`config.mk`:
```
export PLATFORM = ihp-sg13g2
export DESIGN_NAME = pdm_audio_out_flat
export DESIGN_NICKNAME = d
export VERILOG_FILES = /design/src/rtl/pdm_audio_out_if.sv /design/src/rtl/pdm_audio_out.sv /design/src/flat_wrapper.sv
export SDC_FILE = /design/constraint.sdc
export NUM_CORES = 1
export LEC_CHECK = 0
export ABC_CLOCK_PERIOD_IN_PS = 2510
export BUFFER_PORTS_ARGS = -buffer_cell sg13g2_buf_2
export CAP_MARGIN = 20
export CELL_PAD_IN_SITES_DETAIL_PLACEMENT = 1
export CELL_PAD_IN_SITES_GLOBAL_PLACEMENT = 2
export CORE_MARGIN = 25
export CORE_UTILIZATION = 44
export CTS_CLUSTER_SIZE = 7
export DETAILED_ROUTE_END_ITERATION = 8
export GPL_ROUTABILITY_DRIVEN = 0
export PLACE_DENSITY_LB_ADDON = 0.15
export SLEW_MARGIN = 5
export SYNTH_ARGS = -nofsm -noshare
export SYNTH_HDL_FRONTEND = slang
export SYNTH_SLANG_ARGS = --single-unit
export TNS_END_PERCENT = 10
```
`constraint.sdc`:
```
create_clock -name clk -period 2.51 [get_ports clk]
set_input_delay 0.1255 -clock clk [delete_from_list [all_inputs] [get_ports clk]]
set_output_delay 0.1255 -clock clk [all_outputs]
set_load 0.01 [all_outputs]
```
`src/rtl/pdm_audio_out_if.sv`:
```
// pdm_audio_out_if: stereo frame valid/ready stream into the PDM output stage
interface pdm_audio_out_if;
    logic [31:0] s_data;
    logic        s_valid;
    logic        s_ready;
    modport master (output s_data, output s_valid, input s_ready);
    modport slave  (input s_data, input s_valid, output s_ready);
endinterface

```
`src/rtl/pdm_audio_out.sv`:
```
// pdm_audio_out: stereo frame FIFO released at 48 kHz feeding two first-order delta-sigma PDM modulators
module pdm_audio_out #(
    parameter int DEPTH = 4
) (
    input  logic                   clk,
    input  logic                   rst,
    input  logic                   pulse_48k,
    input  logic                   pulse_4M8,
    pdm_audio_out_if.slave         s,
    output logic                   pdm_left,
    output logic                   pdm_right,
    output logic [$clog2(DEPTH):0] fifo_level,
    output logic                   underrun,
    output logic [15:0]            underrun_count
);
    localparam int AW = $clog2(DEPTH);
    localparam int LW = AW + 1;
    logic [31:0]   r_mem [DEPTH];
    logic [AW-1:0] r_wp, r_rp;
    logic [LW-1:0] r_level;
    logic [15:0]   r_cur_l, r_cur_r, r_acc_l, r_acc_r, r_ucnt;
    logic          r_pdm_l, r_pdm_r, r_und;
    logic          w_push, w_pop, w_empty;
    logic [16:0]   w_sum_l, w_sum_r;
    always_comb begin
        w_empty = r_level == '0;
        w_push  = s.s_valid && s.s_ready;
        w_pop   = pulse_48k && !w_empty;
        // flipping the sign bit turns signed PCM into offset binary for the accumulator
        w_sum_l = {1'b0, r_acc_l} + {1'b0, ~r_cur_l[15], r_cur_l[14:0]};
        w_sum_r = {1'b0, r_acc_r} + {1'b0, ~r_cur_r[15], r_cur_r[14:0]};
    end
    assign s.s_ready      = !rst && (r_level != LW'(DEPTH));
    assign pdm_left       = r_pdm_l;
    assign pdm_right      = r_pdm_r;
    assign fifo_level     = r_level;
    assign underrun       = r_und;
    assign underrun_count = r_ucnt;
    always_ff @(posedge clk) begin
        if (w_push) r_mem[r_wp] <= s.s_data;
    end
    always_ff @(posedge clk) begin
        if (rst) begin
            r_wp    <= '0;
            r_rp    <= '0;
            r_level <= '0;
            r_cur_l <= '0;
            r_cur_r <= '0;
            r_acc_l <= '0;
            r_acc_r <= '0;
            r_pdm_l <= 1'b0;
            r_pdm_r <= 1'b0;
            r_und   <= 1'b0;
            r_ucnt  <= '0;
        end else begin
            r_level <= r_level + LW'(w_push) - LW'(w_pop);
            r_und   <= pulse_48k && w_empty;
            if (w_push) r_wp <= r_wp + AW'(1);
            if (w_pop) r_rp <= r_rp + AW'(1);
            // an empty strobe plays silence rather than repeating the last sample
            if (pulse_48k) begin
                r_cur_l <= w_pop ? r_mem[r_rp][31:16] : '0;
                r_cur_r <= w_pop ? r_mem[r_rp][15:0] : '0;
            end
            if (pulse_48k && w_empty && r_ucnt != 16'hFFFF) r_ucnt <= r_ucnt + 16'd1;
            if (pulse_4M8) begin
                r_acc_l <= w_sum_l[15:0];
                r_acc_r <= w_sum_r[15:0];
                r_pdm_l <= w_sum_l[16];
                r_pdm_r <= w_sum_r[16];
            end
        end
    end
endmodule

```
`src/flat_wrapper.sv`:
```
// flat-port wrapper written by rule: the top's interface ports become plain ports
module pdm_audio_out_flat 
#(
    parameter int DEPTH = 4
)
  (clk, rst, pulse_48k, pulse_4M8, pdm_left, pdm_right, fifo_level, underrun, underrun_count, s_s_data, s_s_valid, s_s_ready);
  pdm_audio_out_if s_i ();
  input  logic clk;
  input  logic rst;
  input  logic pulse_48k;
  input  logic pulse_4M8;
  output logic pdm_left;
  output logic pdm_right;
  output logic [$clog2(DEPTH):0] fifo_level;
  output logic underrun;
  output logic [15:0] underrun_count;
  input wire logic [$bits(s_i.s_data)-1:0] s_s_data;
  input wire logic [$bits(s_i.s_valid)-1:0] s_s_valid;
  output wire logic [$bits(s_i.s_ready)-1:0] s_s_ready;
  assign s_i.s_data = s_s_data;
  assign s_i.s_valid = s_s_valid;
  assign s_s_ready = s_i.s_ready;
  pdm_audio_out #(.DEPTH(DEPTH)) u_core (.clk(clk), .rst(rst), .pulse_48k(pulse_48k), .pulse_4M8(pulse_4M8), .s(s_i), .pdm_left(pdm_left), .pdm_right(pdm_right), .fifo_level(fifo_level), .underrun(underrun), .underrun_count(underrun_count));
endmodule
```
==> results.yml, run 1 <==
status:
  run_status: "completed"
worst_setup_path:
  category_of_the_worst_setup_path_capture_point: "flop"
  crit_fanout: 4
  timing.setup.critical_path_class: "flop to flop"
  worst-r2r-cell-count: 10
  critical_path_required_time_ns: 2.68
  timing.critical_path.from: "u_core.r_cur_l[0]$_SDFFE_PP0P_"
  critPathArrivalTime_ns: 2.18
  worst_r2r_startpoint: "u_core.r_cur_l[0]$_SDFFE_PP0P_"
  worst_r2r_endpoint: "u_core.r_acc_l[15]$_SDFFE_PP0P_"
  timing.reg2reg.setup_slack_ns: 0.50
  worst_setup_path_start_kind: "flop"
finish:
  fin_nets: 1277
  diodes: 0
  multi_input_combinational_cell_area_um2: 8030
  layout.cells.non_filler: 1239
  fraction_of_layout_instances_using_a_drive_strength_above_1_pct: 9.04
  synthToLayoutAreaGrowth_pct: 19.1
  seq_area_um2: 10800
  layout_fillers: 2699
logic_synthesis:
  synthDistinctLibCells: 35
  synth_largest_type_area_fraction_pct: 55.4
  mean_cell_area_of_the_mapped_netlist_um2: 21.1
  ys_dominant_reg_cell: "dfrbpq_1"
  cells_after_synthesis: 921
  synth-warning-count: 1
  post_synth_instance_area_um2: 19500
  seq_area_frac_synth_pct: 55.4
  synth_seq_cells: 220
  synth_largest_area_cell: "dfrbpq_1"
  synth.area.top_cells: "dfrbpq_1 55%, mux2_1 13%, mux4_1 6.3%, nor2_1 4.6%, xor2_1 3.1%"
timing:
  slew-limit-headroom_pct: 75.8
  crit_share_post_route_pct: 79.9
  fanout_violations: 0
  achievable-frequency_mhz: 499
  timing.final.max_slew_violations: 0
  final_period_minus_worst_setup_slack_ns: 2.01
  hold_fails_final_rpt: 0
  fin_setup_tns_ns: 0
  grt_setup_unrepaired: "false"
  worst_pin_slew_ns: 0.606
  timing.clock.skew_ns: 0.00886
  number_of_endpoints_failing_setup_at_the_final_stage: 0
worst_hold_path:
  worst_hold_path.num_cells: 2
  hold_end: "u_core.r_mem[3][18]$_DFFE_PP_"
  hold_class: "input port to flop"
  hold_path.startpoint: "s_s_data[18]"
routing:
  ant_nets: 0
  detailedRoute.firstPassIterationCount: 4
  post_drt_via_cell_ratio: 5.61
  drt_iter0_drc: 275
  finalWirelength_um: 33500
  post-route-drc-count: 0
  vias: 6952
  post_drt_wl_per_cell_um: 27.0
clock_network:
  cts_tree: "built"
  htree_num_levels: 3
  maximum_count_of_clock_buffers_along_a_single_path: 3
  root_buffer: "buf_8"
  tritoncts.num_buffers: 41
  cts.repair.resized: 0
  cts-hold-fix-buffers: 0
  clkLatencyLatePin_ns: 0.29
  cts.repair_timing.setup_buffer_count: 0
  clkSlewWorstSetupHoldPaths_ns: 0.02
  clock_sinks: 220
global_route:
  grt_use_total_pct: 6.58
  global_route.overflow_total: 0
  grt_first_pass_wirelength_um: 53500
  pin_count_of_the_biggest_net_entering_global_routing: 9
  grt_pass1_vias: 7874
  initial_antenna_violation_count: 0
floorplan:
  fp.dieArea_um2: 67700
  die_w_um: 260
  chipHeight_um: 260
  initial_utilization_pct: 44.6
  floorplan.tapcells: 0
  area_inside_the_core_boundary_um2: 43600
  count_of_pins_on_the_block_boundary: 60
  num_rows: 55
power_and_ir_drop:
  total_power_uw: 9600
  leakage_uw: 1.31
  ir_worst_vdd_uv: 5510
  pwr_density_cell_nw_per_um2: 414
placement:
  numPlacedInstances: 1197
  dpl.hpwl_um: 25200
  portBuffers: 59
job:
  cap_viol_max_count: 0
==> worst max path at each step <==
stage | end | slack (ns) | cells past startpoint
finish | u_core.r_acc_l[15]$_SDFFE_PP0P_ | 0.50 | 10
detailed placement | u_core.r_acc_l[15]$_SDFFE_PP0P_ | 0.51 | 10
global route | u_core.r_acc_l[15]$_SDFFE_PP0P_ | 0.27 | 10
floorplan | u_core.r_acc_l[15]$_SDFFE_PP0P_ | 0.77 | 10
CTS | u_core.r_acc_l[15]$_SDFFE_PP0P_ | 0.49 | 10
global placement | u_core.r_acc_l[15]$_SDFFE_PP0P_ | 0.58 | 10
==> area by class of cell <==
| class | count | share of cell area (%) |
|---|---|---|
| Clock buffer | 41 | 7.18 |
| Clock inverter | 1 | 0.0470 |
| Inverter | 16 | 0.376 |
| Multi-Input combinational cell | 620 | 34.6 |
| Sequential cell | 220 | 46.5 |
| Tie cell | 220 | 6.89 |
| Timing Repair Buffer | 121 | 4.37 |
==> cell usage after synthesis (16+ instances only) <==
cell type,number
a21oi_1,20
a22oi_1,41
buf_1,52
dfrbpq_1,220
inv_1,16
mux2_1,136
mux4_1,32
nand2_1,73
nor2_1,124
o21ai_1,26
xnor2_1,21
xor2_1,42
==> through the flow <==
step / setup WS, ns / hold slack (ns) / area (um^2) / utilization [%]
finish: 0.505 / 0.0499 / 23200 / 53.2
global route: 0.265 / 0.0128 / 23200 / 53.2
CTS: 0.494 / 0.0118 / 23200 / 53.2
detailed placement: 0.506 / 0.310 / 21500 / 49.3
global placement: 0.576 / 0.308 / 21500 / 49.3
floorplan: 0.772 / 0.257 / 21000 / -
==> logic make-up after synthesis <==
family / after synthesis / share of synthesized area [%]
flops: 220 / 55.4
xor+xnor: 63 / 4.70
mux: 169 / 19.1
other cells: 1 / 0.0373
simple gates: 285 / 11.9
compound gates: 103 / 5.59
buf+inv: 80 / 3.29
==> state kept, by name (all words and copies together), names as in the netlist, named ones only <==
register / cells
u_core.underrun_count: 16
u_core.fifo_level: 3
u_core.underrun: 1
u_core.r_cur_l: 16
u_core.r_acc_r: 16
u_core.pdm_right: 1
u_core.r_wp: 2
u_core.r_cur_r: 16
u_core.r_acc_l: 16
u_core.r_mem: 128
u_core.r_rp: 2
u_core.pdm_left: 1
==> critical path: stages (launching register included) <==
cell and delay [ns]:
dfrbpq_1 0.21, a22oi_1 0.15, o21ai_1 0.14, nand4_1 0.21
a221oi_1 0.30, o21ai_1 0.17, a221oi_1 0.20, nor3_2 0.09
a21oi_2 0.09, mux2_2 0.19, mux2_1 0.13
==> layout by cell type (no fill, tap or decap), drive strengths merged <==
| cell | n |
|---|---|
| a21o | 4 |
| a21oi | 21 |
| a221oi | 11 |
| a22oi | 41 |
| and2 | 12 |
| and3 | 4 |
| and4 | 3 |
| buf | 162 |
| dfrbpq | 220 |
| inv | 17 |
| mux2 | 137 |
| mux4 | 32 |
| nand2 | 73 |
| nand2b | 8 |
| nand3 | 14 |
| nand3b | 4 |
| nand4 | 8 |
| nor2 | 124 |
| nor2b | 10 |
| nor3 | 13 |
| o21ai | 26 |
| or2 | 7 |
| or3 | 3 |
| or4 | 2 |
| tiehi | 220 |
| xnor2 | 21 |
| xor2 | 42 |
==> layer usage <==
| metal | up-vias | wire, um | GRT usage [%] |
|---|---|---|---|
| Metal1 | 3853 | - | - |
| Metal2 | 3065 | 17600 | 15.5 |
| Metal3 | 34 | 15800 | 11.2 |
| Metal4 | 0 | 104 | 0 |
| Metal5 | - | 0 | 0 |
==> report_power, final <==
part / switching [uW] / internal [uW] / total, uW
Sequential: 201 / 5400 / 5600
Clock: 1070 / 2110 / 3190
Combinational: 337 / 470 / 808
Power figures use the tool's default switching activity.
==> inputs of run 2 (changes only) <==
- ABC_AREA: unset -> 1
- ABC_CLOCK_PERIOD_IN_PS: 2510 -> 1860
- CORE_UTILIZATION: 44 -> 40
- clock period: 2.51 -> 1.86 ns (I/O delays scaled with it)
==> run 2 against run 1 <==
Effect of this change:
- clock-buffer cell count unchanged
- largest cell class unchanged
- sequential share of layout area down 1.7 points
- the flow now finishes with violations (setup timing)
- synthesized cell count up 38%
- worst setup slack lost 0.64 ns
- global-route usage grew 0.17 points
==> results.yml, run 2 <==
floorplan:
  count_of_pins_on_the_block_boundary: 60
  die_w_um: 272
  chipHeight_um: 272
  initial_utilization_pct: 40.6
  floorplan.tapcells: 0
  num_rows: 58
  area_inside_the_core_boundary_um2: 48500
  fp.dieArea_um2: 74000
logic_synthesis:
  synth.area.top_cells: "dfrbpq_1 55%, nand2_1 7.9%, o21ai_1 7.7%, a21oi_1 6.7%, nand2b_1 3.5%"
  ys_dominant_reg_cell: "dfrbpq_1"
  synthDistinctLibCells: 28
  synth_largest_area_cell: "dfrbpq_1"
  synth_largest_type_area_fraction_pct: 54.7
  netlist_top_cells_count: "220 x dfrbpq_1, 215 x nand2_1, 168 x o21ai_1"
  mean_cell_area_of_the_mapped_netlist_um2: 15.5
  synth-warning-count: 1
  cells_after_synthesis: 1275
  post_synth_instance_area_um2: 19700
  seq_area_frac_synth_pct: 54.7
  yosysMostFrequentCell: "dfrbpq_1"
  synth_seq_cells: 220
clock_network:
  htree_num_levels: 3
  cts_tree: "built"
  clkSlewWorstSetupHoldPaths_ns: 0.02
  cts-hold-fix-buffers: 0
  tritoncts.num_buffers: 41
  root_buffer: "buf_8"
  maximum_count_of_clock_buffers_along_a_single_path: 3
  clkLatencyLatePin_ns: 0.29
  clock_sinks: 220
routing:
  post_drt_via_cell_ratio: 5.28
  drt_iter0_drc: 284
  post-route-drc-count: 0
  post_drt_wl_per_cell_um: 22.7
  vias: 8781
  wl_metal2_um: 20100
  detailroute.wirelength.metal3_um: 17400
  ant_nets: 0
  detailedRoute.firstPassIterationCount: 4
  metal4WireLength_um: 139
  finalWirelength_um: 37700
worst_setup_path:
  crit_fanout: 4
  category_of_the_worst_setup_path_capture_point: "flop"
  critical_path_required_time_ns: 2.03
  timing.setup.critical_path_class: "flop to flop"
  worst_setup_path_start_kind: "flop"
  critPathArrivalTime_ns: 2.16
status:
  run_status: "finished, violations left"
  failed_checks: "setup timing"
power_and_ir_drop:
  ir_worst_vdd_uv: 18800
  total_power_uw: 15000
  leakage_uw: 1.50
  pwr_density_cell_nw_per_um2: 625
finish:
  largest_register_ff_count: 128
  final_cell_mix: "220 x tiehi, 212 x nand2_1, 212 x dfrbpq_1"
  largest-register: "u_core.r_mem"
  synthToLayoutAreaGrowth_pct: 22.2
  layout_commonest_cell: "tiehi"
  fin_area_um2: 24100
  layout_fillers: 3360
  fraction_of_layout_instances_using_a_drive_strength_above_1_pct: 10.3
  fin_nets: 1700
  diodes: 0
timing:
  grt_setup_unrepaired: "true"
  worst_slack_ns: -0.135
  final_period_minus_worst_setup_slack_ns: 2.00
  fanout_violations: 0
  slew-limit-headroom_pct: 89.7
  timing.clock.skew_ns: 0.00843
  hold_fails_final_rpt: 0
  achievable-frequency_mhz: 501
  timing.final.max_slew_violations: 0
  crit_share_post_route_pct: 107
  hold_slack_ns: 0.0262
  number_of_endpoints_failing_setup_at_the_final_stage: 1
  worst_pin_slew_ns: 0.258
placement:
  place_area_um2: 22200
  dpl.hpwl_um: 28500
  portBuffers: 59
  place_ws_ns: 0.00405
global_route:
  global_route.overflow_total: 0
  grt_first_pass_wirelength_um: 60000
  grt_use_total_pct: 6.75
  initial_antenna_violation_count: 0
  grt_pass1_vias: 9585
  pin_count_of_the_biggest_net_entering_global_routing: 9
job:
  cap_viol_max_count: 0
worst_hold_path:
  hold_class: "input port to flop"
run 2: cell types whose count changed in the layout (fill, tap and decap cells not counted), sizes merged, moves of 25 or more:
cell,previous run,this run
nand2b,8,76
a22oi,41,0
a21oi,21,148
xor2,42,17
nor2,124,83
a21o,4,32
mux4,32,0
mux2,137,0
nand2,73,232
nand3,14,54
inv,17,105
o21ai,26,168
buf,162,240
run 2: through the flow:
stage	setup TNS, ns	utilization [%]	std cells
global placement	0	45.7	1594
CTS	0	49.2	1636
finish	-0.135	49.6	1662
detailed placement	0	45.7	1594
floorplan	0	-	1494
global route	-1.18	49.6	1662
run 2: worst max-delay path: stages (launching register included):
cell and delay, ns:
dfrbpq_2 0.20, nand2_2 0.06, o21ai_1 0.15, nand2_2 0.09
buf_1 0.08, buf_1 0.07, buf_1 0.07, buf_1 0.07
buf_1 0.07, buf_1 0.07, buf_1 0.06, buf_1 0.07
buf_1 0.06, buf_1 0.06, buf_1 0.06, buf_1 0.06
buf_1 0.07, buf_1 0.08, buf_1 0.07, buf_1 0.06
buf_1 0.08, nand2_1 0.05, xor2_1 0.10, a21oi_1 0.06
run 2: cells by family after synthesis:
kind of cell,share of synthesized area [%]
AOI/OAI and AO/OA,16.8
xor gates and xnor gates,2.14
buffers and inverters,5.67
DFF,54.7
other,0.0368
and+or+nand+nor,20.7
run 2: final timing paths:
check | start | endpoint | slack (ns) | cells after the start
worst max-delay path | u_core.r_cur_r[0]$_SDFFE_PP0P_ | u_core.r_acc_r[3]$_SDFFE_PP0P_ | -0.14 | 23
worst min register to register | u_core.r_mem[1][1]$_DFFE_PP_ | u_core.r_mem[1][1]$_DFFE_PP_ | 0.28 | 2
worst max register to register | u_core.r_cur_r[0]$_SDFFE_PP0P_ | u_core.r_acc_r[3]$_SDFFE_PP0P_ | -0.14 | 23
worst min-delay path | pulse_4M8 | u_core.r_acc_r[12]$_SDFFE_PP0P_ | 0.03 | 2
run 2: final cells by class:
class / count / area, um^2 / share of cell area (%)
Sequential cell: 220 / 10800 / 44.8
Clock buffer: 41 / 1660 / 6.91
Multi-Input combinational cell: 877 / 7840 / 32.5
Tie cell: 220 / 1600 / 6.63
Timing Repair Buffer: 199 / 1610 / 6.70
Clock inverter: 1 / 10.9 / 0.0452
Inverter: 104 / 573 / 2.38
run 2: per-layer routing:
metal   share of wire (%)  track usage (%)  vias up
Metal1                  -                -     4891
Metal3                 46             11.4       28
Metal4               0.37                0        0
Metal5                  0                0        -
Metal2                 53             16.1     3862
run 2: report_power, final:
part | internal, uW | total (uW) | switching (uW)
clock network | 2850 | 4310 | 1450
logic | 1010 | 2310 | 1300
registers | 8010 | 8430 | 415
total | 11900 | 15000 | 3170
run 2: what timing repair did:
| action | CTS | global route |
|---|---|---|
| resized for setup | 1 | 15 |
| setup buffers | 0 | 26 |
| pin swaps | 0 | 7 |
| setup endpoints to repair | 1 | 21 |
==> inputs of run 3 (changes only) <==
--- a/config.mk
+++ b/config.mk
@@ -23,2 +23,2 @@
 export SYNTH_SLANG_ARGS = --single-unit
-export TNS_END_PERCENT = 10
+export TNS_END_PERCENT = 1
--- a/constraint.sdc
+++ b/constraint.sdc
@@ -3,2 +3,2 @@
 set_output_delay 0.093 -clock clk [all_outputs]
-set_load 0.01 [all_outputs]
+set_load 0.005 [all_outputs]
==> run 3 against run 2 <==
Effect of this change:
- the run still ends with setup timing unresolved
- sequential share of layout area hardly changed
- global-route usage stayed put
- register-to-register slack hardly changed
- sequential power hardly changed
- largest cell class unchanged
- highest routed layer unchanged
==> results.yml, run 3 (synthesis results as in run 2) <==
routing:
  drt_iter0_drc: 297
  ant_nets: 0
  post_drt_via_cell_ratio: 5.29
  post-route-drc-count: 0
  finalWirelength_um: 37600
  post_drt_wl_per_cell_um: 22.7
  vias: 8774
  detailedRoute.firstPassIterationCount: 4
worst_setup_path:
  critPathArrivalTime_ns: 2.16
  category_of_the_worst_setup_path_capture_point: "flop"
  critical_path.cell_chain: "nand2_2 > o21ai_1 > nand2_2 > buf_1 > buf_1 > buf_1 > buf_1 > buf_1 > buf_1 > buf_1 > buf_1 > buf_1 > buf_1 > buf_1 > buf_1 > buf_1 > buf_1 > buf_1 > buf_1 > buf_1 > nand2_1 > xor2_1 > a21oi_1"
  crit_fanout: 4
  worst_setup_path_start_kind: "flop"
  cpMaxStageDelayCell: "dfrbpq_2"
  critical_path_required_time_ns: 2.03
  slowest_delay_ns: 0.20
  timing.setup.critical_path_class: "flop to flop"
  critical-path-top-cell-by-count: "buf_1"
timing:
  worst_slack_ns: -0.135
  hold_slack_ns: 0.0261
  final_period_minus_worst_setup_slack_ns: 1.99
  number_of_endpoints_failing_setup_at_the_final_stage: 1
  slew-limit-headroom_pct: 89.7
  worst_pin_slew_ns: 0.259
  fin_setup_tns_ns: -0.135
  crit_share_post_route_pct: 107
  achievable-frequency_mhz: 501
  timing.final.max_slew_violations: 0
  fanout_violations: 0
  hold_fails_final_rpt: 0
  grt_setup_unrepaired: "true"
  timing.clock.skew_ns: 0.00853
power_and_ir_drop:
  pwr_density_cell_nw_per_um2: 625
  ir_worst_vdd_uv: 18900
  leakage_uw: 1.50
global_route:
  grt_use_total_pct: 6.75
  pin_count_of_the_biggest_net_entering_global_routing: 9
  global_route.overflow_total: 0
  grt_first_pass_wirelength_um: 60000
  initial_antenna_violation_count: 0
  grt_pass1_vias: 9585
finish:
  synthToLayoutAreaGrowth_pct: 22.1
  layout_fillers: 3361
  final_cell_mix: "220 x tiehi, 214 x dfrbpq_1, 212 x nand2_1"
  layout_commonest_cell: "tiehi"
  fraction_of_layout_instances_using_a_drive_strength_above_1_pct: 10.2
  largest-register: "u_core.r_mem"
  largest_register_ff_count: 128
  diodes: 0
  fin_nets: 1697
clock_network:
  maximum_count_of_clock_buffers_along_a_single_path: 3
  cts_tree: "built"
  clock_sinks: 220
  clkLatencyLatePin_ns: 0.30
  root_buffer: "buf_8"
  clkSlewWorstSetupHoldPaths_ns: 0.02
  tritoncts.num_buffers: 41
  htree_num_levels: 3
floorplan:
  initial_utilization_pct: 40.6
  num_rows: 58
  die_w_um: 272
  chipHeight_um: 272
  floorplan.tapcells: 0
  count_of_pins_on_the_block_boundary: 60
  area_inside_the_core_boundary_um2: 48500
  fp.dieArea_um2: 74000
placement:
  dpl.hpwl_um: 28500
  portBuffers: 59
  place_ws_ns: 0.00405
status:
  run_status: "finished, violations left"
  failed_checks: "setup timing"
job:
  cap_viol_max_count: 0
worst_hold_path:
  hold_class: "input port to flop"
[run 3: timing repair]
item                       in CTS  in global routing
hold buffers                    0                  0
gates resized for setup         1                 12
pin swaps                       0                  6
setup buffers                   0                 23
setup endpoints to repair       1                 21
[run 3: power breakdown]
group,internal (uW),total [uW],switching (uW)
clock,2850,4310,1460
combinational,1010,2300,1290
sequential,8010,8430,416
[run 3: worst paths after layout]
path,start,to,slack [ns],cells past startpoint
worst max-delay path,u_core.r_cur_r[0]$_SDFFE_PP0P_,u_core.r_acc_r[3]$_SDFFE_PP0P_,-0.13,23
worst min-delay path,pulse_4M8,u_core.r_acc_r[12]$_SDFFE_PP0P_,0.03,2
worst max register to register,u_core.r_cur_r[0]$_SDFFE_PP0P_,u_core.r_acc_r[3]$_SDFFE_PP0P_,-0.13,23
worst min register to register,u_core.r_mem[1][1]$_DFFE_PP_,u_core.r_mem[1][1]$_DFFE_PP_,0.28,2
[run 3: metal layers]
layer | share of wire, % | vias to the layer above | wire length, um | global-route usage (%)
Metal1 | - | 4886 | - | -
Metal2 | 53 | 3862 | 20100 | 16.1
Metal3 | 46 | 26 | 17400 | 11.4
Metal4 | 0.35 | 0 | 132 | 0
Metal5 | 0 | - | 0 | 0
[run 3: worst max-delay path: cells and delay by family (launching register included)]
family,cells,cell delay [ns]
buffers and inverters,17,1.18
AND/OR/NAND/NOR,3,0.20
AO/OA/AOI/OAI,2,0.21
XOR/XNOR,1,0.11
flip-flops,1,0.20
[run 3: cell type report]
type	count	area (um^2)	area share (%)
Multi-Input combinational cell	877	7830	32.6
Tie cell	220	1600	6.64
Inverter	104	573	2.38
Sequential cell	220	10800	44.8
Clock buffer	41	1660	6.92
Clock inverter	1	10.9	0.0453
Timing Repair Buffer	196	1590	6.61
[run 3: stage by stage]
stage               power, uW  std cells  util [%]  instance area (um^2)
finish                  15000       1659      49.6                 24100
global route            15800       1659      49.6                 24100
CTS                     15100       1636      49.2                 23900
detailed placement      10800       1594      45.7                 22200
global placement        10700       1594      45.7                 22200
floorplan               10100       1494         -                 21300
